This run uses the ASAP7 PDK with modified .lib files. The gates' delay, capacitance and power values were changed, so the results differ from those of the original ASAP7. The other PDK files (.lef, .gds, wire RC) are unchanged.

--- src/rtl/fifo_burst_reader.sv ---
// Read-side burst scheduler for the late-ready FIFO: drains it into a framed
// valid/ready stream, tracking occupancy locally from write accepts and pops.
module fifo_burst_reader #(
  parameter int DATAWIDTH = 18,
  parameter int ADDRWIDTH = 5,
  parameter int BURST     = 8,
  parameter int TIMEOUT   = 64
) (
  input  logic                 clk,
  input  logic                 reset,
  input  logic                 enable,
  input  logic                 wr_accept,
  input  logic                 fifo_ne,
  input  logic [DATAWIDTH-1:0] fifo_rd_data,
  output logic                 fifo_re,
  input  logic                 flush,
  output logic [DATAWIDTH-1:0] out_data,
  output logic                 out_valid,
  input  logic                 out_ready,
  output logic                 out_first,
  output logic                 out_last,
  output logic                 burst_done,
  output logic                 err
);

  localparam int LW = ADDRWIDTH + 1;
  localparam int TW = $clog2(TIMEOUT) + 1;
  localparam logic [LW-1:0] BURST_L  = LW'(BURST);
  localparam logic [LW-1:0] DEPTH_L  = LW'(1 << ADDRWIDTH);
  localparam logic [TW-1:0] TMO_LAST = TW'(TIMEOUT - 1);

  typedef enum logic {IDLE, RUN} state_t;

  state_t          state_reg, state_next;
  logic [LW-1:0]   level_reg, level_next;
  logic [LW-1:0]   beat_reg, beat_next;
  logic [LW-1:0]   len_reg, len_next;
  logic [TW-1:0]   tmo_reg, tmo_next;
  logic            err_reg, err_next;
  logic            burst_done_reg, burst_done_next;

  always_ff @(posedge clk or posedge reset) begin
    if (reset) begin
      state_reg      <= IDLE;
      level_reg      <= '0;
      beat_reg       <= '0;
      len_reg        <= '0;
      tmo_reg        <= '0;
      err_reg        <= 1'b0;
      burst_done_reg <= 1'b0;
    end else if (enable) begin
      state_reg      <= state_next;
      level_reg      <= level_next;
      beat_reg       <= beat_next;
      len_reg        <= len_next;
      tmo_reg        <= tmo_next;
      err_reg        <= err_next;
      burst_done_reg <= burst_done_next;
    end
  end

  always_comb begin
    state_next      = state_reg;
    level_next      = level_reg;
    beat_next       = beat_reg;
    len_next        = len_reg;
    tmo_next        = tmo_reg;
    burst_done_next = 1'b0;
    out_valid       = 1'b0;
    fifo_re         = 1'b0;
    out_data        = '0;
    out_first       = 1'b0;
    out_last        = 1'b0;

    // Stream outputs exist only while a burst is running; freeze blocks pops.
    if (state_reg == RUN) begin
      out_data  = fifo_rd_data;
      out_first = (beat_reg == '0);
      out_last  = (beat_reg == len_reg - LW'(1));
      if (enable) begin
        out_valid = fifo_ne;
        fifo_re   = fifo_ne && out_ready;
      end
    end

    // Occupancy saturates at both ends; a pop on empty is flagged, not wrapped.
    case ({wr_accept, fifo_re})
      2'b10:   if (level_reg != DEPTH_L) level_next = level_reg + LW'(1);
      2'b01:   if (level_reg != '0)      level_next = level_reg - LW'(1);
      default: level_next = level_reg;
    endcase
    err_next = err_reg | (fifo_re && (level_reg == '0));

    case (state_reg)
      IDLE: begin
        if (level_reg == '0) begin
          tmo_next = '0;
        end else if (level_reg < BURST_L) begin
          tmo_next = tmo_reg + TW'(1);
        end
        if (level_reg >= BURST_L) begin
          state_next = RUN;
          len_next   = BURST_L;
          beat_next  = '0;
          tmo_next   = '0;
        end else if ((level_reg != '0) && (flush || (tmo_reg == TMO_LAST))) begin
          state_next = RUN;
          len_next   = level_reg;
          beat_next  = '0;
          tmo_next   = '0;
        end
      end
      RUN: begin
        tmo_next = '0;
        if (fifo_re) begin
          beat_next = beat_reg + LW'(1);
          if (out_last) begin
            state_next      = IDLE;
            burst_done_next = 1'b1;
          end
        end
      end
      default: state_next = IDLE;
    endcase
  end

  assign burst_done = burst_done_reg;
  assign err        = err_reg;

endmodule

--- config.mk ---
export PLATFORM = asap7
export DESIGN_NAME = fifo_burst_reader
export DESIGN_NICKNAME = d
export VERILOG_FILES = /design/src/rtl/fifo_burst_reader.sv
export SDC_FILE = /design/constraint.sdc
export NUM_CORES = 1
export LEC_CHECK = 0
export BC_NLDM_LIB_FILES = /design/modified/asap7sc7p5t_AO_RVT_FF_nldm_211120.lib /design/modified/asap7sc7p5t_INVBUF_RVT_FF_nldm_220122.lib /design/modified/asap7sc7p5t_OA_RVT_FF_nldm_211120.lib /design/modified/asap7sc7p5t_SIMPLE_RVT_FF_nldm_211120.lib /design/modified/asap7sc7p5t_SEQ_RVT_FF_nldm_220123.lib
export BUFFER_PORTS_ARGS = -buffer_cell BUFx2_ASAP7_75t_R
export CAP_MARGIN = 15
export CORE_UTILIZATION = 55
export CORNER = BC
export CTS_CLUSTER_SIZE = 8
export DETAILED_ROUTE_END_ITERATION = 10
export PLACE_DENSITY = 0.83
export SLEW_MARGIN = 10
export SYNTH_ARGS = -nofsm -noshare
export SYNTH_HDL_FRONTEND = slang
export SYNTH_SLANG_ARGS = --single-unit
--- constraint.sdc ---
# times in ps, capacitances in fF
create_clock -name clk -period 342 [get_ports clk]
set_input_delay 17.1 -clock clk [delete_from_list [all_inputs] [get_ports clk]]
set_output_delay 17.1 -clock clk [all_outputs]
set_load 10 [all_outputs]
--- asap7_excerpts/config.mk ---
# From asap7/config.mk (excerpt)
# The design's config.mk overrides what is set with ?=.
export DONT_USE_CELLS          = *x1p*_ASAP7* *xp*_ASAP7*
export DONT_USE_CELLS          += SDF* ICG*
export IO_PLACER_H             ?= M4
export IO_PLACER_V             ?= M5
export MIN_ROUTING_LAYER       ?= M2
export MIN_CLK_ROUTING_LAYER   ?= M4
export MAX_ROUTING_LAYER       ?= M7
--- asap7_excerpts/tech.lef ---
# From asap7/lef/asap7_tech_1x_201209.lef (excerpt)
LAYER M1
  TYPE ROUTING ;
  DIRECTION VERTICAL ;
  PITCH 0.036 ;
  WIDTH 0.018 ;
END M1
LAYER M2
  TYPE ROUTING ;
  DIRECTION HORIZONTAL ;
  WIDTH 0.018 ;
  PITCH 0.045 0.036 ;
END M2
LAYER M3
  TYPE ROUTING ;
  DIRECTION VERTICAL ;
  PITCH 0.036 ;
  WIDTH 0.018 ;
END M3
LAYER M4
  TYPE ROUTING ;
  DIRECTION HORIZONTAL ;
  PITCH 0.048 ;
  WIDTH 0.024 ;
END M4
LAYER M5
  TYPE ROUTING ;
  DIRECTION VERTICAL ;
  PITCH 0.048 ;
  WIDTH 0.024 ;
END M5
LAYER M6
  TYPE ROUTING ;
  DIRECTION HORIZONTAL ;
  PITCH 0.064 ;
  WIDTH 0.032 ;
END M6
LAYER M7
  TYPE ROUTING ;
  DIRECTION VERTICAL ;
  PITCH 0.064 ;
  WIDTH 0.032 ;
  TYPE ROUTING ;
  DIRECTION VERTICAL ;
END M7
# From asap7/lef/asap7sc7p5t_28_R_1x_220121a.lef (excerpt)
SITE asap7sc7p5t
  CLASS CORE ;
  SIZE 0.054 BY 0.270 ;
END asap7sc7p5t
--- asap7_excerpts/setRC.tcl ---
# From asap7/setRC.tcl (excerpt)
# kohm/um and fF/um, for estimates until the routed wires are extracted.
set_layer_rc -layer M2 -resistance 4.62311E-02 -capacitance 1.84542E-01
set_layer_rc -layer M3 -resistance 3.63251E-02 -capacitance 1.53955E-01
set_layer_rc -layer M4 -resistance 2.03083E-02 -capacitance 1.89434E-01
set_layer_rc -layer M5 -resistance 1.93005E-02 -capacitance 1.71593E-01
set_layer_rc -layer M6 -resistance 1.18619E-02 -capacitance 1.76146E-01
set_layer_rc -layer M7 -resistance 1.25311E-02 -capacitance 1.47030E-01
set_wire_rc -signal -resistance 3.23151E-02 -capacitance 1.73323E-01
set_wire_rc -clock -resistance 5.13971E-02 -capacitance 1.44549E-01
--- asap7_excerpts/modified/cells.lib ---
/* modified .lib: these are not the original PDK's values */
/* An excerpt, not the whole library; the values are the modified ones that the flow read. It holds,
   for a selection of cell families, the type with the most total area after synthesis (run 1). It
   also covers part of the worst setup path after synthesis (run 1). Delay tables are given for some
   arcs of that path, cut to the rows and columns near its slews and loads. Of an arc's conditions,
   only those that set its delay on the path are kept. The other tables are samples, cut to their
   first index points. All files have the units and conditions of the first. Other cells, attributes
   and tables are omitted. */
/* /design/modified/asap7sc7p5t_AO_RVT_FF_nldm_211120.lib (modified) */
library (asap7sc7p5t_AO_RVT_FF_nldm_211120) {
  delay_model : table_lookup;
  capacitive_load_unit (1,ff);
  leakage_power_unit : "1pW";
  time_unit : "1ps";
  voltage_unit : "1V";
  input_threshold_pct_fall : 50;
  input_threshold_pct_rise : 50;
  nom_voltage : 0.77;
  output_threshold_pct_fall : 50;
  output_threshold_pct_rise : 50;
  slew_lower_threshold_pct_fall : 10;
  slew_lower_threshold_pct_rise : 10;
  slew_upper_threshold_pct_fall : 90;
  slew_upper_threshold_pct_rise : 90;
  lu_table_template (delay_template_7x7_x1) {
    variable_1 : input_net_transition;
    variable_2 : total_output_net_capacitance;
  }
  cell (AO21x1_ASAP7_75t_R) {
    area : 0.08748;
    leakage_power () {
      value : 133.685;
    }
    pin (Y) {
      direction : output;
      function : "(A1 * A2) + (B)";
      max_capacitance : 46.08;
      timing () {
        related_pin : "A1";
        timing_sense : positive_unate;
        timing_type : combinational;
        cell_rise (delay_template_7x7_x1) {
          index_1 ("5, 10, 20");
          index_2 ("0.72, 1.44, 2.88");
          values ( \
            "15.1358, 17.928, 22.9293", \
            "16.2135, 19.0103, 24.0049", \
            "17.9979, 20.8458, 25.8936" \
          );
        }
      }
    }
    pin (A1) {
      direction : input;
      capacitance : 0.496006;
      rise_capacitance : 0.496006;
      fall_capacitance : 0.489278;
    }
    pin (A2) {
      direction : input;
      capacitance : 0.507338;
      rise_capacitance : 0.507338;
      fall_capacitance : 0.507201;
    }
    pin (B) {
      direction : input;
      capacitance : 0.50757;
      rise_capacitance : 0.501454;
      fall_capacitance : 0.50757;
    }
  }
}
/* /design/modified/asap7sc7p5t_INVBUF_RVT_FF_nldm_220122.lib (modified) */
library (asap7sc7p5t_INVBUF_RVT_FF_nldm_211120) {
  lu_table_template (delay_template_7x7_x1) {
    variable_1 : input_net_transition;
    variable_2 : total_output_net_capacitance;
  }
  cell (BUFx2_ASAP7_75t_R) {
    area : 0.0729;
    leakage_power () {
      value : 147.864;
    }
    pin (Y) {
      direction : output;
      function : "A";
      max_capacitance : 92.16;
    }
    pin (A) {
      direction : input;
      capacitance : 0.403929;
      rise_capacitance : 0.403929;
      fall_capacitance : 0.403694;
    }
  }
  cell (BUFx6f_ASAP7_75t_R) {
    area : 0.1458;
    pin (Y) {
      direction : output;
      function : "A";
      max_capacitance : 184.32;
      timing () {
        related_pin : "A";
        timing_sense : positive_unate;
        timing_type : combinational;
        cell_fall (delay_template_7x7_x1) {
          index_1 ("5, 10, 20");
          index_2 ("5.76, 11.52");
          values ( \
            "17.5468, 21.1645", \
            "19.779, 23.4234", \
            "23.8718, 27.4494" \
          );
        }
      }
    }
    pin (A) {
      direction : input;
      capacitance : 0.933212;
      rise_capacitance : 0.933212;
      fall_capacitance : 0.930734;
    }
  }
  cell (INVx1_ASAP7_75t_R) {
    area : 0.04374;
    leakage_power () {
      value : 61.9708;
    }
    pin (Y) {
      direction : output;
      function : "!A";
      max_capacitance : 46.08;
    }
    pin (A) {
      direction : input;
      capacitance : 0.670042;
      rise_capacitance : 0.670004;
      fall_capacitance : 0.670042;
    }
  }
  cell (INVx4_ASAP7_75t_R) {
    area : 0.08748;
    pin (Y) {
      direction : output;
      function : "!A";
      max_capacitance : 184.32;
      timing () {
        related_pin : "A";
        timing_sense : negative_unate;
        timing_type : combinational;
        cell_rise (delay_template_7x7_x1) {
          index_1 ("5, 10, 20");
          index_2 ("2.88, 5.76, 11.52");
          values ( \
            "6.95401, 9.70175, 15.1563", \
            "8.92226, 12.1268, 17.6155", \
            "11.714, 15.9029, 22.3656" \
          );
        }
      }
    }
    pin (A) {
      direction : input;
      capacitance : 2.54143;
      rise_capacitance : 2.54143;
      fall_capacitance : 2.53782;
    }
  }
}
/* /design/modified/asap7sc7p5t_OA_RVT_FF_nldm_211120.lib (modified) */
library (asap7sc7p5t_OA_RVT_FF_nldm_211120) {
  lu_table_template (delay_template_7x7_x1) {
    variable_1 : input_net_transition;
    variable_2 : total_output_net_capacitance;
  }
  power_lut_template (power_template_7x7_x1) {
    variable_1 : input_transition_time;
    variable_2 : total_output_net_capacitance;
  }
  cell (OA21x2_ASAP7_75t_R) {
    area : 0.10206;
    pin (Y) {
      direction : output;
      function : "(A1 * B) + (A2 * B)";
      max_capacitance : 92.16;
      timing () {
        related_pin : "A2";
        timing_sense : positive_unate;
        timing_type : combinational;
        cell_rise (delay_template_7x7_x1) {
          index_1 ("10, 20");
          index_2 ("1.44, 2.88, 5.76");
          values ( \
            "16.5926, 19.1316, 23.4977", \
            "19.3188, 21.8512, 26.2193" \
          );
        }
      }
    }
    pin (A1) {
      direction : input;
      capacitance : 0.439033;
      rise_capacitance : 0.433185;
      fall_capacitance : 0.439033;
    }
    pin (A2) {
      direction : input;
      capacitance : 0.460428;
      rise_capacitance : 0.460428;
      fall_capacitance : 0.460379;
    }
    pin (B) {
      direction : input;
      capacitance : 0.451788;
      rise_capacitance : 0.451788;
      fall_capacitance : 0.446769;
    }
  }
  cell (OAI21x1_ASAP7_75t_R) {
    area : 0.11664;
    leakage_power () {
      value : 176.739;
    }
    pin (Y) {
      direction : output;
      function : "(!A1 * !A2) + (!B)";
      max_capacitance : 46.08;
      internal_power () {
        related_pin : "B";
        when : "(!A1 * A2)";
        rise_power (power_template_7x7_x1) {
          index_1 ("5, 10, 20");
          index_2 ("0.72, 1.44, 2.88");
          values ( \
            "0.282449, 0.28791, 0.295506", \
            "0.275905, 0.279201, 0.286164", \
            "0.275983, 0.278485, 0.28109" \
          );
        }
      }
    }
    pin (A1) {
      direction : input;
      capacitance : 0.879839;
      rise_capacitance : 0.879839;
      fall_capacitance : 0.869693;
    }
    pin (A2) {
      direction : input;
      capacitance : 0.766033;
      rise_capacitance : 0.765103;
      fall_capacitance : 0.766033;
    }
    pin (B) {
      direction : input;
      capacitance : 0.979012;
      rise_capacitance : 0.978572;
      fall_capacitance : 0.979012;
    }
  }
}
/* /design/modified/asap7sc7p5t_SIMPLE_RVT_FF_nldm_211120.lib (modified) */
library (asap7sc7p5t_SIMPLE_RVT_FF_nldm_250407) {
  lu_table_template (delay_template_7x7) {
    variable_1 : input_net_transition;
    variable_2 : total_output_net_capacitance;
  }
  power_lut_template (power_template_7x7) {
    variable_1 : input_transition_time;
    variable_2 : total_output_net_capacitance;
  }
  cell (AND2x2_ASAP7_75t_R) {
    area : 0.08748;
    cell_leakage_power : 240.354;
    leakage_power () {
      value : 240.354;
    }
    pin (Y) {
      direction : output;
      function : "(A * B)";
      max_capacitance : 92.16;
      internal_power () {
        related_pin : "B";
        rise_power (power_template_7x7) {
          index_1 ("5, 10");
          index_2 ("1.44, 2.88");
          values ( \
            "0.531276, 0.549017", \
            "0.523243, 0.53875" \
          );
        }
      }
    }
    pin (A) {
      direction : input;
      capacitance : 0.458077;
      rise_capacitance : 0.458077;
      fall_capacitance : 0.448931;
    }
    pin (B) {
      direction : input;
      capacitance : 0.467379;
      rise_capacitance : 0.466673;
      fall_capacitance : 0.467379;
    }
  }
  cell (AND5x2_ASAP7_75t_R) {
    area : 0.2916;
    pin (Y) {
      direction : output;
      function : "(A * B * C * D * E)";
      max_capacitance : 368.64;
      timing () {
        related_pin : "B";
        timing_sense : positive_unate;
        timing_type : combinational;
        cell_rise (delay_template_7x7) {
          index_1 ("5, 10, 20");
          index_2 ("5.76, 11.52");
          values ( \
            "37.3906, 47.9312", \
            "38.66, 49.1761", \
            "41.0721, 51.5902" \
          );
        }
      }
    }
    pin (A) {
      direction : input;
      capacitance : 0.88017;
      rise_capacitance : 0.877457;
      fall_capacitance : 0.88017;
    }
    pin (B) {
      direction : input;
      capacitance : 0.841266;
      rise_capacitance : 0.841266;
      fall_capacitance : 0.816148;
    }
    pin (C) {
      direction : input;
      capacitance : 0.867016;
      rise_capacitance : 0.867016;
      fall_capacitance : 0.841679;
    }
    pin (D) {
      direction : input;
      capacitance : 0.840043;
      rise_capacitance : 0.840043;
      fall_capacitance : 0.811823;
    }
    pin (E) {
      direction : input;
      capacitance : 0.83055;
      rise_capacitance : 0.83055;
      fall_capacitance : 0.802299;
    }
  }
  cell (FAx1_ASAP7_75t_R) {
    area : 0.20412;
    cell_leakage_power : 383.935;
    leakage_power () {
      value : 383.935;
    }
    pin (CON) {
      direction : output;
      function : "(!A * !B) + (!A * !CI) + (!B * !CI)";
      max_capacitance : 46.08;
      timing () {
        related_pin : "CI";
        timing_sense : negative_unate;
        timing_type : combinational;
        when : "(A * !B)";
        cell_fall (delay_template_7x7) {
          index_1 ("5, 10");
          index_2 ("1.44, 2.88");
          values ( \
            "22.447, 31.9661", \
            "24.804, 34.368" \
          );
        }
      }
    }
    pin (SN) {
      direction : output;
      function : "(A * B * !CI) + (A * !B * CI) + (!A * B * CI) + (!A * !B * !CI)";
      max_capacitance : 46.08;
    }
    pin (A) {
      direction : input;
      capacitance : 1.53246;
      rise_capacitance : 1.53246;
      fall_capacitance : 1.53105;
    }
    pin (B) {
      direction : input;
      capacitance : 1.68148;
      rise_capacitance : 1.67903;
      fall_capacitance : 1.68148;
    }
    pin (CI) {
      direction : input;
      capacitance : 1.23847;
      rise_capacitance : 1.23678;
      fall_capacitance : 1.23847;
    }
  }
  cell (NAND2x1_ASAP7_75t_R) {
    area : 0.08748;
    cell_leakage_power : 155.539;
    leakage_power () {
      value : 155.539;
    }
    pin (Y) {
      direction : output;
      function : "(!A) + (!B)";
      max_capacitance : 46.08;
      timing () {
        related_pin : "A";
        timing_sense : negative_unate;
        timing_type : combinational;
        cell_rise (delay_template_7x7) {
          index_1 ("5, 10");
          index_2 ("0.72, 1.44");
          values ( \
            "13.6487, 17.1727", \
            "16.5334, 20.0784" \
          );
        }
      }
    }
    pin (A) {
      direction : input;
      capacitance : 1.04661;
      rise_capacitance : 1.04661;
      fall_capacitance : 1.01395;
    }
    pin (B) {
      direction : input;
      capacitance : 1.04813;
      rise_capacitance : 1.04657;
      fall_capacitance : 1.04813;
    }
  }
  cell (NOR2x1_ASAP7_75t_R) {
    area : 0.08748;
    cell_leakage_power : 102.755;
    leakage_power () {
      value : 102.755;
    }
    pin (Y) {
      direction : output;
      function : "(!A * !B)";
      max_capacitance : 46.08;
      timing () {
        related_pin : "B";
        timing_sense : negative_unate;
        timing_type : combinational;
        cell_rise (delay_template_7x7) {
          index_1 ("5, 10");
          index_2 ("0.72, 1.44");
          values ( \
            "9.01929, 11.9824", \
            "11.0996, 14.2395" \
          );
        }
      }
    }
    pin (A) {
      direction : input;
      capacitance : 0.762608;
      rise_capacitance : 0.736925;
      fall_capacitance : 0.762608;
    }
    pin (B) {
      direction : input;
      capacitance : 0.772933;
      rise_capacitance : 0.772933;
      fall_capacitance : 0.771561;
    }
  }
  cell (OR3x1_ASAP7_75t_R) {
    area : 0.08748;
    cell_leakage_power : 154.35;
    leakage_power () {
      value : 154.35;
    }
    pin (Y) {
      direction : output;
      function : "(A) + (B) + (C)";
      max_capacitance : 46.08;
    }
    pin (A) {
      direction : input;
      capacitance : 0.68638;
      rise_capacitance : 0.68638;
      fall_capacitance : 0.68509;
    }
    pin (B) {
      direction : input;
      capacitance : 0.643846;
      rise_capacitance : 0.631533;
      fall_capacitance : 0.643846;
    }
    pin (C) {
      direction : input;
      capacitance : 0.678581;
      rise_capacitance : 0.664821;
      fall_capacitance : 0.678581;
    }
  }
  cell (OR3x2_ASAP7_75t_R) {
    area : 0.10206;
    pin (Y) {
      direction : output;
      function : "(A) + (B) + (C)";
      max_capacitance : 92.16;
      timing () {
        related_pin : "C";
        timing_sense : positive_unate;
        timing_type : combinational;
        cell_fall (delay_template_7x7) {
          index_1 ("20, 40, 80, 160");
          index_2 ("1.44, 2.88");
          values ( \
            "25.6718, 28.4407", \
            "28.4792, 31.3069", \
            "32.8646, 35.7729", \
            "40.089, 43.1626" \
          );
        }
      }
    }
    pin (A) {
      direction : input;
      capacitance : 0.6873;
      rise_capacitance : 0.6873;
      fall_capacitance : 0.686213;
    }
    pin (B) {
      direction : input;
      capacitance : 0.643791;
      rise_capacitance : 0.631357;
      fall_capacitance : 0.643791;
    }
    pin (C) {
      direction : input;
      capacitance : 0.675578;
      rise_capacitance : 0.661886;
      fall_capacitance : 0.675578;
    }
  }
  cell (TIEHIx1_ASAP7_75t_R) {
    area : 0.04374;
    cell_leakage_power : 1.6951;
    leakage_power () {
      value : 1.6951;
    }
    pin (H) {
      direction : output;
      function : "1";
    }
  }
  cell (XNOR2x1_ASAP7_75t_R) {
    area : 0.17496;
    cell_leakage_power : 361.292;
    leakage_power () {
      value : 361.292;
    }
    pin (Y) {
      direction : output;
      function : "(A * B) + (!A * !B)";
      max_capacitance : 46.08;
      timing () {
        related_pin : "B";
        timing_sense : positive_unate;
        timing_type : combinational;
        when : "A";
        cell_rise (delay_template_7x7) {
          index_1 ("5, 10");
          index_2 ("0.72, 1.44");
          values ( \
            "17.4731, 19.2372", \
            "18.6019, 20.3607" \
          );
        }
      }
    }
    pin (A) {
      direction : input;
      capacitance : 1.34498;
      rise_capacitance : 1.30926;
      fall_capacitance : 1.34498;
    }
    pin (B) {
      direction : input;
      capacitance : 1.35939;
      rise_capacitance : 1.34796;
      fall_capacitance : 1.35939;
    }
  }
}
/* /design/modified/asap7sc7p5t_SEQ_RVT_FF_nldm_220123.lib (modified) */
library (asap7sc7p5t_SEQ_RVT_FF_nldm_220123) {
  lu_table_template (delay_template_7x7) {
    variable_1 : input_net_transition;
    variable_2 : total_output_net_capacitance;
  }
  power_lut_template (passive_power_template_7x1) {
    variable_1 : input_transition_time;
  }
  cell (DFFASRHQNx1_ASAP7_75t_R) {
    area : 0.37908;
    leakage_power () {
      value : 341.301;
    }
    pin (QN) {
      direction : output;
      function : "IQN";
      max_capacitance : 46.08;
      timing () {
        related_pin : "CLK";
        timing_sense : non_unate;
        timing_type : rising_edge;
        cell_fall (delay_template_7x7) {
          index_1 ("5, 10");
          index_2 ("0.72, 1.44, 2.88");
          values ( \
            "34.6963, 38.4187, 44.4188", \
            "36.1519, 39.879, 45.8798" \
          );
        }
      }
    }
    pin (CLK) {
      direction : input;
      capacitance : 0.377364;
      rise_capacitance : 0.377364;
      fall_capacitance : 0.377219;
      internal_power () {
        when : "(!D * !RESETN * !SETN * !QN)";
        rise_power (passive_power_template_7x1) {
          index_1 ("5, 10");
          values ( \
            "0.297705, 0.293397" \
          );
        }
      }
    }
    pin (D) {
      direction : input;
      capacitance : 0.467572;
      rise_capacitance : 0.467572;
      fall_capacitance : 0.465383;
    }
    pin (RESETN) {
      direction : input;
      capacitance : 0.602182;
      rise_capacitance : 0.602182;
      fall_capacitance : 0.600227;
    }
    pin (SETN) {
      direction : input;
      capacitance : 0.873345;
      rise_capacitance : 0.871582;
      fall_capacitance : 0.873345;
    }
    ff (IQN,IQNN) {
      clear : "!SETN";
      clocked_on : "CLK";
      next_state : "!D";
      preset : "!RESETN";
    }
  }
}
Results with the modified .lib:
# Use of the excerpt's cells after synthesis (run 1)
# synth_cell_usage
cell,n,total_area_um2
DFFASRHQNx1,26,9.856
AND2x2,22,1.925
OAI21x1,9,1.050
OR3x1,12,1.050
AO21x1,11,0.962
OA21x2,9,0.919
XNOR2x1,5,0.875
INVx1,19,0.831
NAND2x1,9,0.787
BUFx2,10,0.729
BUFx6f,5,0.729
NOR2x1,8,0.700
AND5x2,1,0.292
FAx1,1,0.204
OR3x2,2,0.204
INVx4,1,0.087
TIEHIx1,1,0.044
other types (24),53,6.517
total,204,27.760

# Slew, load and delay along the worst setup path after synthesis (run 1)
# Ideal clock, no wire load.
# synth_launch
path_kind,register to register
launch_clk_at_ps,0.0
# synth_arcs
cell,arc,edges,in_slew_ps,load_fF,arc_delay_ps,t_out_ps
DFFASRHQNx1,CLK->QN,rise->fall,0.0,0.93,34.3,34.3
BUFx6f,A->Y,fall->fall,14.9,5.84,21.9,56.2
INVx4,A->Y,fall->rise,11.3,4.02,10.6,66.8
AND5x2,B->Y,rise->rise,12.8,1.82,32.1,98.9
BUFx12f,A->Y,rise->rise,15.5,6.19,19.5,118.4
FAx1,CI->CON,rise->fall,9.9,2.03,28.7,147.1
OR3x2,C->Y,fall->fall,50.4,0.77,28.3,175.4
NOR2x1,B->Y,fall->rise,8.5,0.46,9.4,184.8
OA21x2,A2->Y,rise->rise,11.0,1.35,16.7,201.5
XNOR2x1,B->Y,rise->rise,8.5,0.47,17.6,219.1
# synth_path_end
arrival_time_ps,219.1
t_required_ps,327.4
setup_slack_ps,108.4

Results with the modified .lib:
==> results.md, run 1 <==
* Die H at approximately 9.1 um
* Final instance area at ~32 um2
* Slew margin rel. at 44.70%
* Largest net degree at the start of global routing at 27
* DR pass1 iterations at 3
* Startpoint Class: flop
* Reg clk slew, reported paths at about 36 ps
* Number of global-route vias before repair at approximately 1800
* Worst Max-Slew Pin Slew at roughly 180 ps
* Synthesized flop and latch total at 26
* Area of the core at ~50 um2
* Clock Sink Count at 26
* Yosys top cell by area: DFFASRHQNx1
* Max reg flops at 7
* Syn-to-layout area delta at 16.44%
* Maximum VDD drop at about 1700 uV
* Fmax at 3.655 GHz
* Remaining Overflow, GRT at 0
* N_diodes at 0
* Routed wire length per instance at roughly 1.5 um
* Post-cts resize count at 0
* Comb pwr share at a little under two fifths
* Arrival time at the worst endpoint at roughly 300 ps
* P_leak at 36.66 nW
* Switching Fraction at ~45%
* I/O Buffers at 48
* Post-synthesis cell count at approximately 200
* Critical Path RT at approximately 380 ps
* Setup WS post-layout at roughly 68 ps
* Clock Skew at just under 5 ps
* Setup WS pre-CTS at 72.96 ps
* Clk pwr share at 13.3%
* Minimum clock period at roughly 270 ps
* Worst min path class: in2reg
* Largest stage delay on the critical path at between 60 and 70 ps
* Critical path class: reg2reg
* IO Pins at 49
* Distinct cells, synth at 41
* Register share of total power at roughly half
* Status: finished clean
* Fill count at 273
* Finished Core Util at approximately 65%
* Max_cap viols at 0
* Initial DRC count at 19
* Slowest CP cell: DFFASRHQNx1
* GPL Wtd Cong at between 0.5 and 0.6
* All-Layer GR Usage at 7.588%
* Syn Std Cell Area at approximately 28 um2
* Post-synth top area share at between 30% and 40%
* Final ANT Viol Nets at 0
* Number of CTS-inserted buffers at 3
* Share of layout cells above drive strength 1 at about two fifths
* Pins Over Slew Limit at 0
* Pwr dens at 8966 mW/mm2
* CP Max Fanout at 26
* Final Hold Fails at 0
* Via-per-instance ratio at between 6 and 7
* Clock tree from TritonCTS: done
* Post-layout nets at 292
* RSZ-0062 raised after global routing: no
* Fraction of registers with async set/reset at 100.0%
* Vias at about 1900
* Cell chain of the critical path: INVx4, AND5x2, FAx1, OR3x2, NOR2x1, OA21x2, XNOR2x1
* H-tree depth at 1
* Starting density of the core at between 50% and 60%
* Internal at 0.1598 mW
* Post-CTS setup buffer count at 0
* Die area at between 80 and 90 um2
* Yosys warnings at 1
* First-pass GRT wire length at about 800 um
* Clk buf depth at 2
* Placed inst area at around 32 um2
* Die X-Extent at just over 9 um
* Seq/Total Area, Yosys at roughly 36%
* Commonest non-fill, non-tap cell in the layout: BUFx2
* Setup TNS Final at 0 ps
* Mapped Avg Cell Area at about 0.14 um2
* Prevailing post-synth register cell: DFFASRHQNx1
* Period utilization at 80.00%
* Final WL at 477 um
* Worst skew pair latency at about 46 ps
* # setup viols final at 0
* Worst Setup End Kind: flop
* Number of cell rows at 26
* Synth top area cells: DFFASRHQNx1, AND2x2, OAI21x1
* Clock Tree Root: BUFx2
* Commonest non-fill, non-tap cells in the layout: BUFx2, DFFASRHQNx1, TIEHIx1
* Net load switching power at ~0.13 mW
* DRC Markers at 0
* Hpwl dp at roughly 390 um
[Yosys cell counts, drive strengths merged, types with 2 or more instances]
cell type  count
DFFASRHQN     26
AND2          23
INV           22
BUF           19
OR3           14
AO21          11
NAND2         10
OA21           9
OAI21          9
AND3           8
AND4           8
NOR2           8
XNOR2          8
OAI22          5
AOI21          3
AO221          2
NAND3          2
NOR3           2
OR2            2
OR4            2
OR5            2
XOR2           2
[what timing repair did]
action	in CTS	in global routing
hold buffers	3	0
setup endpoints to repair	0	0
hold endpoints to repair	3	0
[power by group through the flow]
stage / logic, mW / registers [mW] / clock network, mW
after floorplan: 0.137 / 0.116 / 0
after global placement: 0.108 / 0.143 / 0
after detailed placement: 0.110 / 0.143 / 0
after CTS: 0.111 / 0.141 / 0.0395
after global routing: 0.116 / 0.143 / 0.0411
final: 0.110 / 0.141 / 0.0384
[cell type report]
type / count / area [um2] / area share, %
Multi-Input combinational cell: 136 / 14.78 / 45.74
Inverter: 22 / 1.035 / 3.203
Clock buffer: 3 / 0.2187 / 0.6766
Timing Repair Buffer: 51 / 3.718 / 11.50
Sequential cell: 26 / 9.856 / 30.49
Tap cell: 52 / 1.516 / 4.691
Tie cell: 26 / 1.137 / 3.518
Clock inverter: 1 / 0.05832 / 0.1804
[through the flow]
step / cells / hold WS, ps / power (mW)
after floorplan: 229 / 23.72 / 0.2536
after global placement: 310 / 33.89 / 0.2508
after detailed placement: 310 / 35.20 / 0.2536
after CTS: 317 / 7.513 / 0.2911
after global routing: 317 / 8.375 / 0.3006
final: 317 / 9.492 / 0.2898
[cells by family (layout without fill, tap and decap cells)]
group                    after synthesis  count (layout)  synth area share [%]
AND/OR/NAND/NOR                       82              82                 29.04
AO/OA/AOI/OAI                         43              43                 17.44
buffers and inverters                 41              77                 11.08
flip-flops                            26              26                 35.50
XOR/XNOR                              10              10                 6.040
adder cells (fa/ha/maj)                1               1                0.7353
other                                  1              26                0.1576
[metal layers]
metal,global-route usage [%],vias up,wire length (um)
M2,14.78,1027,154
M4,3.905,12,79
M7,0,-,0
M6,0,0,0
M3,16.35,117,233
M5,1.772,0,9
M1,-,773,-
[critical path: cells and delay by family (launching register included)]
family	cells	cell delay, ps
fa+ha+maj	1	42
flops	1	61
buf+inv	1	34
xor+xnor	1	18
simple gates	3	87
compound gates	1	18
[path summary, 6_finish.rpt]
check	from	endpoint	slack, ps	cells past startpoint
max reg2reg	state_reg	level_reg[4]	68	7
max	state_reg	level_reg[4]	68	7
max in group asynchronous	reset	len_reg[3]	296	2
min reg2reg	err	err	35	1
min	enable	tmo_reg[2]	9	3
min in group asynchronous	reset	len_reg[0]	20	2
(Power assumes the default switching activity.)
==> run 2, diff against run 1 <==
Clock period 342 ps to 270 ps, I/O delays scaled along.
Results with the modified .lib:
==> run 2 against run 1 <==
  * Register-to-register slack worse by 49 ps
  * Clock power grew 27%
  * Routed wire length grew 0.84%
  * Utilization is 1.1 points higher
  * Worst hold slack lost 4.5 ps
  * Critical endpoint is now out_last
  * Highest routed layer unchanged
==> results.md, run 2 (synthesis results as in run 1) <==
* Number of global-route vias before repair at 1844 (was 1834)
* Maximum VDD drop at 2206 uV (was 1741 uV)
* Max reg flops at 7 (unchanged)
* Final Hold Fails at 0 (unchanged)
* I/O Buffers at 48 (unchanged)
* Worst Setup End Kind: output port (was flop)
* CP Max Fanout at 5 (was 26)
* Worst skew pair latency at 46 ps (about the same)
* Number of CTS-inserted buffers at 3 (unchanged)
* DRC Markers at 0 (unchanged)
* Remaining Overflow, GRT at 0 (unchanged)
* GPL Wtd Cong at 0.5161 (was 0.5061)
* Hold path cells at 3 (unchanged)
* Final WL at 481 um (was 477 um)
* Routed wire length per instance at 1.489 um (was 1.505 um)
* Hpwl dp at 390.9 um (was 386.9 um)
* Fill count at 269 (was 273)
* Multi-input logic area at 14.78 um2 (unchanged)
* Starting density of the core at 55.90% (unchanged)
* RSZ-0062 raised after global routing: no (unchanged)
* Largest net degree at the start of global routing at 27 (unchanged)
* Die H at 9.104 um (unchanged)
* Reg clk slew, reported paths at 36 ps (about the same)
* Storage cell area at 9.856 um2 (unchanged)
* Slew margin rel. at 44.73% (was 44.70%)
* Fmax at 3.811 GHz
* Setup TNS Final at 0 ps (unchanged)
* Clk buf depth at 2 (unchanged)
* Worst R2R Path Depth at 7 (unchanged)
* Clock Sink Count at 26 (unchanged)
* IO Pins at 49 (unchanged)
* Pins Over Slew Limit at 0 (unchanged)
* Commonest non-fill, non-tap cells in the layout: BUFx2, DFFASRHQNx1, TIEHIx1 (unchanged)
* Vias at 2022 (was 1929)
* Clock tree from TritonCTS: done (unchanged)
* First-pass GRT wire length at 801 um (was 804 um)
* Die X-Extent at 9.104 um (unchanged)
* Commonest non-fill, non-tap cell in the layout: BUFx2 (unchanged)
* Die area at 82.88 um2 (unchanged)
* Number of cell rows at 26 (unchanged)
* N_diodes at 0 (unchanged)
* Critical Path RT at 257 ps (was 376 ps)
* Critical path class: reg2out (was reg2reg)
* Post-cts resize count at 0 (unchanged)
* Final hold slack at 4.964 ps (was 9.492 ps)
* WHS Endpoint: tmo_reg[3] (was tmo_reg[2])
* Share of layout cells above drive strength 1 at 41.33% (was 40.00%)
* Pwr dens at 11460 mW/mm2 (was 8966 mW/mm2)
* Clock Tree Root: BUFx2 (unchanged)
* Post-layout nets at 298 (was 292)
* End of the worst register-to-register path: level_reg[4] (unchanged)
* Final ANT Viol Nets at 0 (unchanged)
* Initial DRC count at 38 (was 19)
* Minimum clock period at roughly 260 ps
* Max_cap viols at 0 (unchanged)
* H-tree depth at 1 (unchanged)
* Worst hold start: enable (unchanged)
* DR pass1 iterations at 2 (was 3)
* Startpoint Class: flop (unchanged)
* P_leak at 37.60 nW (was 36.66 nW)
* # setup viols final at 0 (unchanged)
* Clock Skew at 4.800 ps (was 4.901 ps)
* All-Layer GR Usage at 7.588% (unchanged)
* Period utilization at 97.17%
* Via-per-instance ratio at 6.260 (was 6.085)
* Worst min path class: in2reg (unchanged)
* Area of the core at 49.66 um2 (unchanged)
* Syn-to-layout area delta at 18.33% (was 16.44%)
* Status: finished clean (unchanged)
* Arrival time at the worst endpoint at 249 ps (was 308 ps)
* Worst reg2reg setup slack at 20 ps (was 68 ps)
* Worst Max-Slew Pin Slew at 176.9 ps (was 177.0 ps)
* Worst reg2reg startpoint: state_reg (unchanged)
## run 2: how the worst max path moves through the flow
stage                    start           end  slack (ps)  cells after the start
floorplan            state_reg  level_reg[4]          36                      9
global placement     state_reg  level_reg[4]          31                      7
detailed placement   state_reg  level_reg[4]          26                      7
CTS                  state_reg     out_first           7                      5
global route        len_reg[0]      out_last         0.8                      5
finish              len_reg[0]      out_last           8                      5
## run 2: report_power, final
part	internal [mW]	switching, mW	total (mW)	leakage [nW]
Sequential	0.130	0.0302	0.161	5.30
Combinational	0.0670	0.100	0.167	32.0
Clock	0.0134	0.0352	0.0486	0.284
Total	0.211	0.166	0.377	37.6
## run 2: per-layer routing
| layer | GRT usage, % | part of all wire [%] | wire [um] |
|---|---|---|---|
| M5 | 1.665 | 1.9 | 9 |
| M2 | 16.49 | 35 | 168 |
| M7 | 0 | 0 | 0 |
| M6 | 0 | 0 | 0 |
| M4 | 3.392 | 15 | 72 |
| M3 | 15.40 | 48 | 230 |
## run 2: through the flow
| step | total power [mW] | area [um2] | instances | setup WS (ps) | util [%] |
|---|---|---|---|---|---|
| finish | 0.3766 | 32.85 | 323 | 7.629 | 66.15 |
| global route | 0.3912 | 32.85 | 323 | 0.7924 | 66.15 |
| floorplan | 0.3212 | 28.85 | 229 | 36.35 | - |
| global placement | 0.3272 | 32.18 | 314 | 30.51 | 64.80 |
| CTS | 0.3774 | 32.67 | 321 | 6.605 | 65.80 |
| detailed placement | 0.3303 | 32.18 | 314 | 25.52 | 64.80 |
## run 2: worst max-delay path: stages (launching register included)
cell,delay [ps]
DFFASRHQNx1,56
AND3x1,38
XNOR2x2,35
OA211x2,26
AND3x1,15
BUFx2,32
## run 2: final cells by class
type	count	area share (%)
Multi-Input combinational cell	136	45.01
Tie cell	26	3.462
Sequential cell	26	30.00
Timing Repair Buffer	57	12.92
Tap cell	52	4.616
Inverter	22	3.151
Clock buffer	3	0.6658
Clock inverter	1	0.1775
## run 2: repair_timing
item                       4_1_cts  5_1_grt
setup buffers                    0        2
hold buffers                     3        0
setup endpoints to repair        0        1
hold endpoints to repair         5        0
==> run 3, diff against run 2 <==
Settings changed: ABC_CLOCK_PERIOD_IN_PS from default to 270, CTS_BUF_LIST from default to BUFx16f_ASAP7_75t_R, PLACE_DENSITY 0.83 to 0.82.
Results with the modified .lib:
==> run 3 against run 2 <==
  * Design area increased by 1.0%
  * Clock skew decreased by 3.0 ps
  * Critical endpoint unchanged
  * Clock power increased to 2.5 times the previous value
  * Power increased by 20%
  * Cell count decreased by 1.5%
==> results.md, run 3 (synthesis results as in run 1) <==
* H-tree depth at 1 (unchanged)
* Slowest CP cell: DFFASRHQNx1 (unchanged)
* Worst reg2reg setup slack at 24 ps (was 20 ps)
* Number of CTS-inserted buffers at 3 (unchanged)
* Fill count at 284 (was 269)
* Die area at 82.88 um2 (unchanged)
* Pins Over Slew Limit at 0 (unchanged)
* Largest net degree at the start of global routing at 27 (unchanged)
* Commonest non-fill, non-tap cells in the layout: BUFx2, DFFASRHQNx1, TIEHIx1 (unchanged)
* Reg clk slew, reported paths at 11 ps (was 36 ps)
* Clk buf depth at 2 (unchanged)
* P_leak at 38.39 nW (was 37.60 nW)
* Maximum VDD drop at 3630 uV (was 2206 uV)
* Vias at 1907 (was 2022)
* Fmax at 4.012 GHz (was 3.811 GHz)
* CP Max Fanout at 5 (unchanged)
* Routed wire length per instance at 1.519 um (was 1.489 um)
* I/O Buffers at 48 (unchanged)
* N_diodes at 0 (unchanged)
* Routed M2 length at 175 um (was 168 um)
* Max_cap viols at 0 (unchanged)
* Cell chain of the critical path: AND3x1, XNOR2x2, OA211x2, AND3x1, BUFx2 (unchanged)
* Period utilization at 92.31% (was 97.17%)
* Number of cell rows at 26 (unchanged)
* Critical Path RT at 257 ps (about the same)
* Status: finished clean (unchanged)
* Comb pwr share at 37.1% (was 44.5%)
* Area of the core at 49.66 um2 (unchanged)
* Die H at 9.104 um (unchanged)
* Setup TNS Final at 0 ps (unchanged)
* Post-layout nets at 293 (was 298)
* Critical path class: reg2out (unchanged)
* Net load switching power at 0.1703 mW (was 0.1658 mW)
* Worst reg2reg startpoint: state_reg (unchanged)
* Clock Sink Count at 26 (unchanged)
* Pwr dens at 13570 mW/mm2 (was 11460 mW/mm2)
* Post-cts resize count at 0 (unchanged)
* Worst skew pair latency at 37 ps (was 46 ps)
* Final Power at 0.4503 mW (was 0.3766 mW)
* Placed insts at 314 (unchanged)
* All-Layer GR Usage at 7.464% (was 7.588%)
* Post-CTS setup buffer count at 0 (unchanged)
* Setup WS pre-CTS at 27.50 ps (was 25.52 ps)
* GPL Wtd Cong at 0.5213 (was 0.5161)
* Clock Tree Root: BUFx16f (was BUFx2)
* Final WL at 483 um (was 481 um)
* Startpoint Class: flop (unchanged)
* Hpwl dp at 384.1 um (was 390.9 um)
* DR pass1 iterations at 3 (was 2)
* Syn-to-layout area delta at 19.54% (was 18.33%)
* Finished Core Util at 66.82% (was 66.15%)
* Number of global-route vias before repair at 1837 (was 1844)
* Die X-Extent at 9.104 um (unchanged)
* Clock Skew at 1.765 ps (was 4.800 ps)
* First-pass GRT wire length at 787 um (was 801 um)
* WL M3 at 234 um (was 230 um)
* Arrival time at the worst endpoint at 236 ps (was 249 ps)
* Commonest non-fill, non-tap cell in the layout: BUFx2 (unchanged)
* IO Pins at 49 (unchanged)
* Share of layout cells above drive strength 1 at 39.85% (was 41.33%)
* Slew margin rel. at 43.44% (was 44.73%)
* DRC Markers at 0 (unchanged)
* Starting density of the core at 55.90% (unchanged)
* Crit path capture: out_last (unchanged)
* Register share of total power at 35.6% (was 42.6%)
* Hold-fix buffers, CTS at 0 (was 3)
* Minimum clock period at 249.2 ps (was 262.4 ps)
* Internal at 0.2800 mW (was 0.2108 mW)
* Via-per-instance ratio at 5.997 (was 6.260)
* Crit. Startpoint: len_reg[0] (unchanged)
* # setup viols final at 0 (unchanged)
* RSZ-0062 raised after global routing: no (unchanged)
* Final ANT Viol Nets at 0 (unchanged)
* Switching Fraction at 37.82% (was 44.02%)
* Largest stage delay on the critical path at 50 ps (was 56 ps)
* Setup WS post-layout at 20.76 ps (was 7.629 ps)
* End of the worst register-to-register path: level_reg[4] (unchanged)
* Worst R2R Path Depth at 7 (unchanged)
* Worst Setup End Kind: output port (unchanged)
* Initial DRC count at 44 (was 38)
* Crit-path most repeated cell: AND3x1 (unchanged)
* Finished Layout Cells at 318 (was 323)
* Clk pwr share at 27.3% (was 12.9%)
* Remaining Overflow, GRT at 0 (unchanged)
* Final Hold Fails at 0 (unchanged)
* Clock tree from TritonCTS: done (unchanged)
* Worst Max-Slew Pin Slew at 181.0 ps (was 176.9 ps)
* M4 wire length at 65 um (was 72 um)
* Worst min path class: in2reg (unchanged)
* Max reg flops at 7 (unchanged)
## run 3: worst min path at each step
stage / cells after the start / endpoint / start / slack (ps)
6_report: 2 / tmo_reg[3] / enable / 2
5_1_grt: 2 / tmo_reg[3] / enable / 2
4_1_cts: 3 / tmo_reg[6] / flush / 2
3_5_place_dp: 1 / err / err / 34
3_3_place_gp: 1 / err / err / 36
2_1_floorplan: 2 / tmo_reg[6] / flush / 20
## run 3: metrics by stage
step / area (um2) / hold slack, ps
6_report: 33.18 / 2.082
5_1_grt: 33.18 / 2.153
4_1_cts: 33.18 / 1.709
3_5_place_dp: 32.18 / 34.05
3_3_place_gp: 32.18 / 35.58
2_1_floorplan: 28.85 / 20.12
## run 3: power by group through the flow
stage | registers (mW) | logic [mW] | clock network, mW
after global placement | 0.162 | 0.165 | 0
after CTS | 0.160 | 0.168 | 0.125
after detailed placement | 0.163 | 0.167 | 0
final | 0.160 | 0.167 | 0.123
after global routing | 0.162 | 0.174 | 0.129
after floorplan | 0.147 | 0.174 | 0
## run 3: area by class of cell
type	instances	area, um2	share of cell area [%]
well taps	52	1.516	4.569
tie cells	26	1.137	3.427
multi-input cells	136	14.78	44.55
flip-flops and latches	26	9.856	29.70
clock inverters	1	0.04374	0.1318
inverters	22	1.035	3.120
clock buffers	3	0.9623	2.900
repair buffers	52	3.849	11.60
## run 3: worst max-delay path: cells and delay by family, from the launching register on
family	cells	cell delay (ps)
simple gates	2	53
flops	1	50
xor+xnor	1	35
buf+inv	1	33
compound gates	1	26
## run 3: layer usage
layer,part of all wire (%),vias to the layer above,GRT usage (%)
M2,36,1023,15.48
M5,1.7,0,2.095
M1,-,770,-
M6,0,0,0
M7,0,-,0
M3,48,106,15.52
M4,13,8,3.237
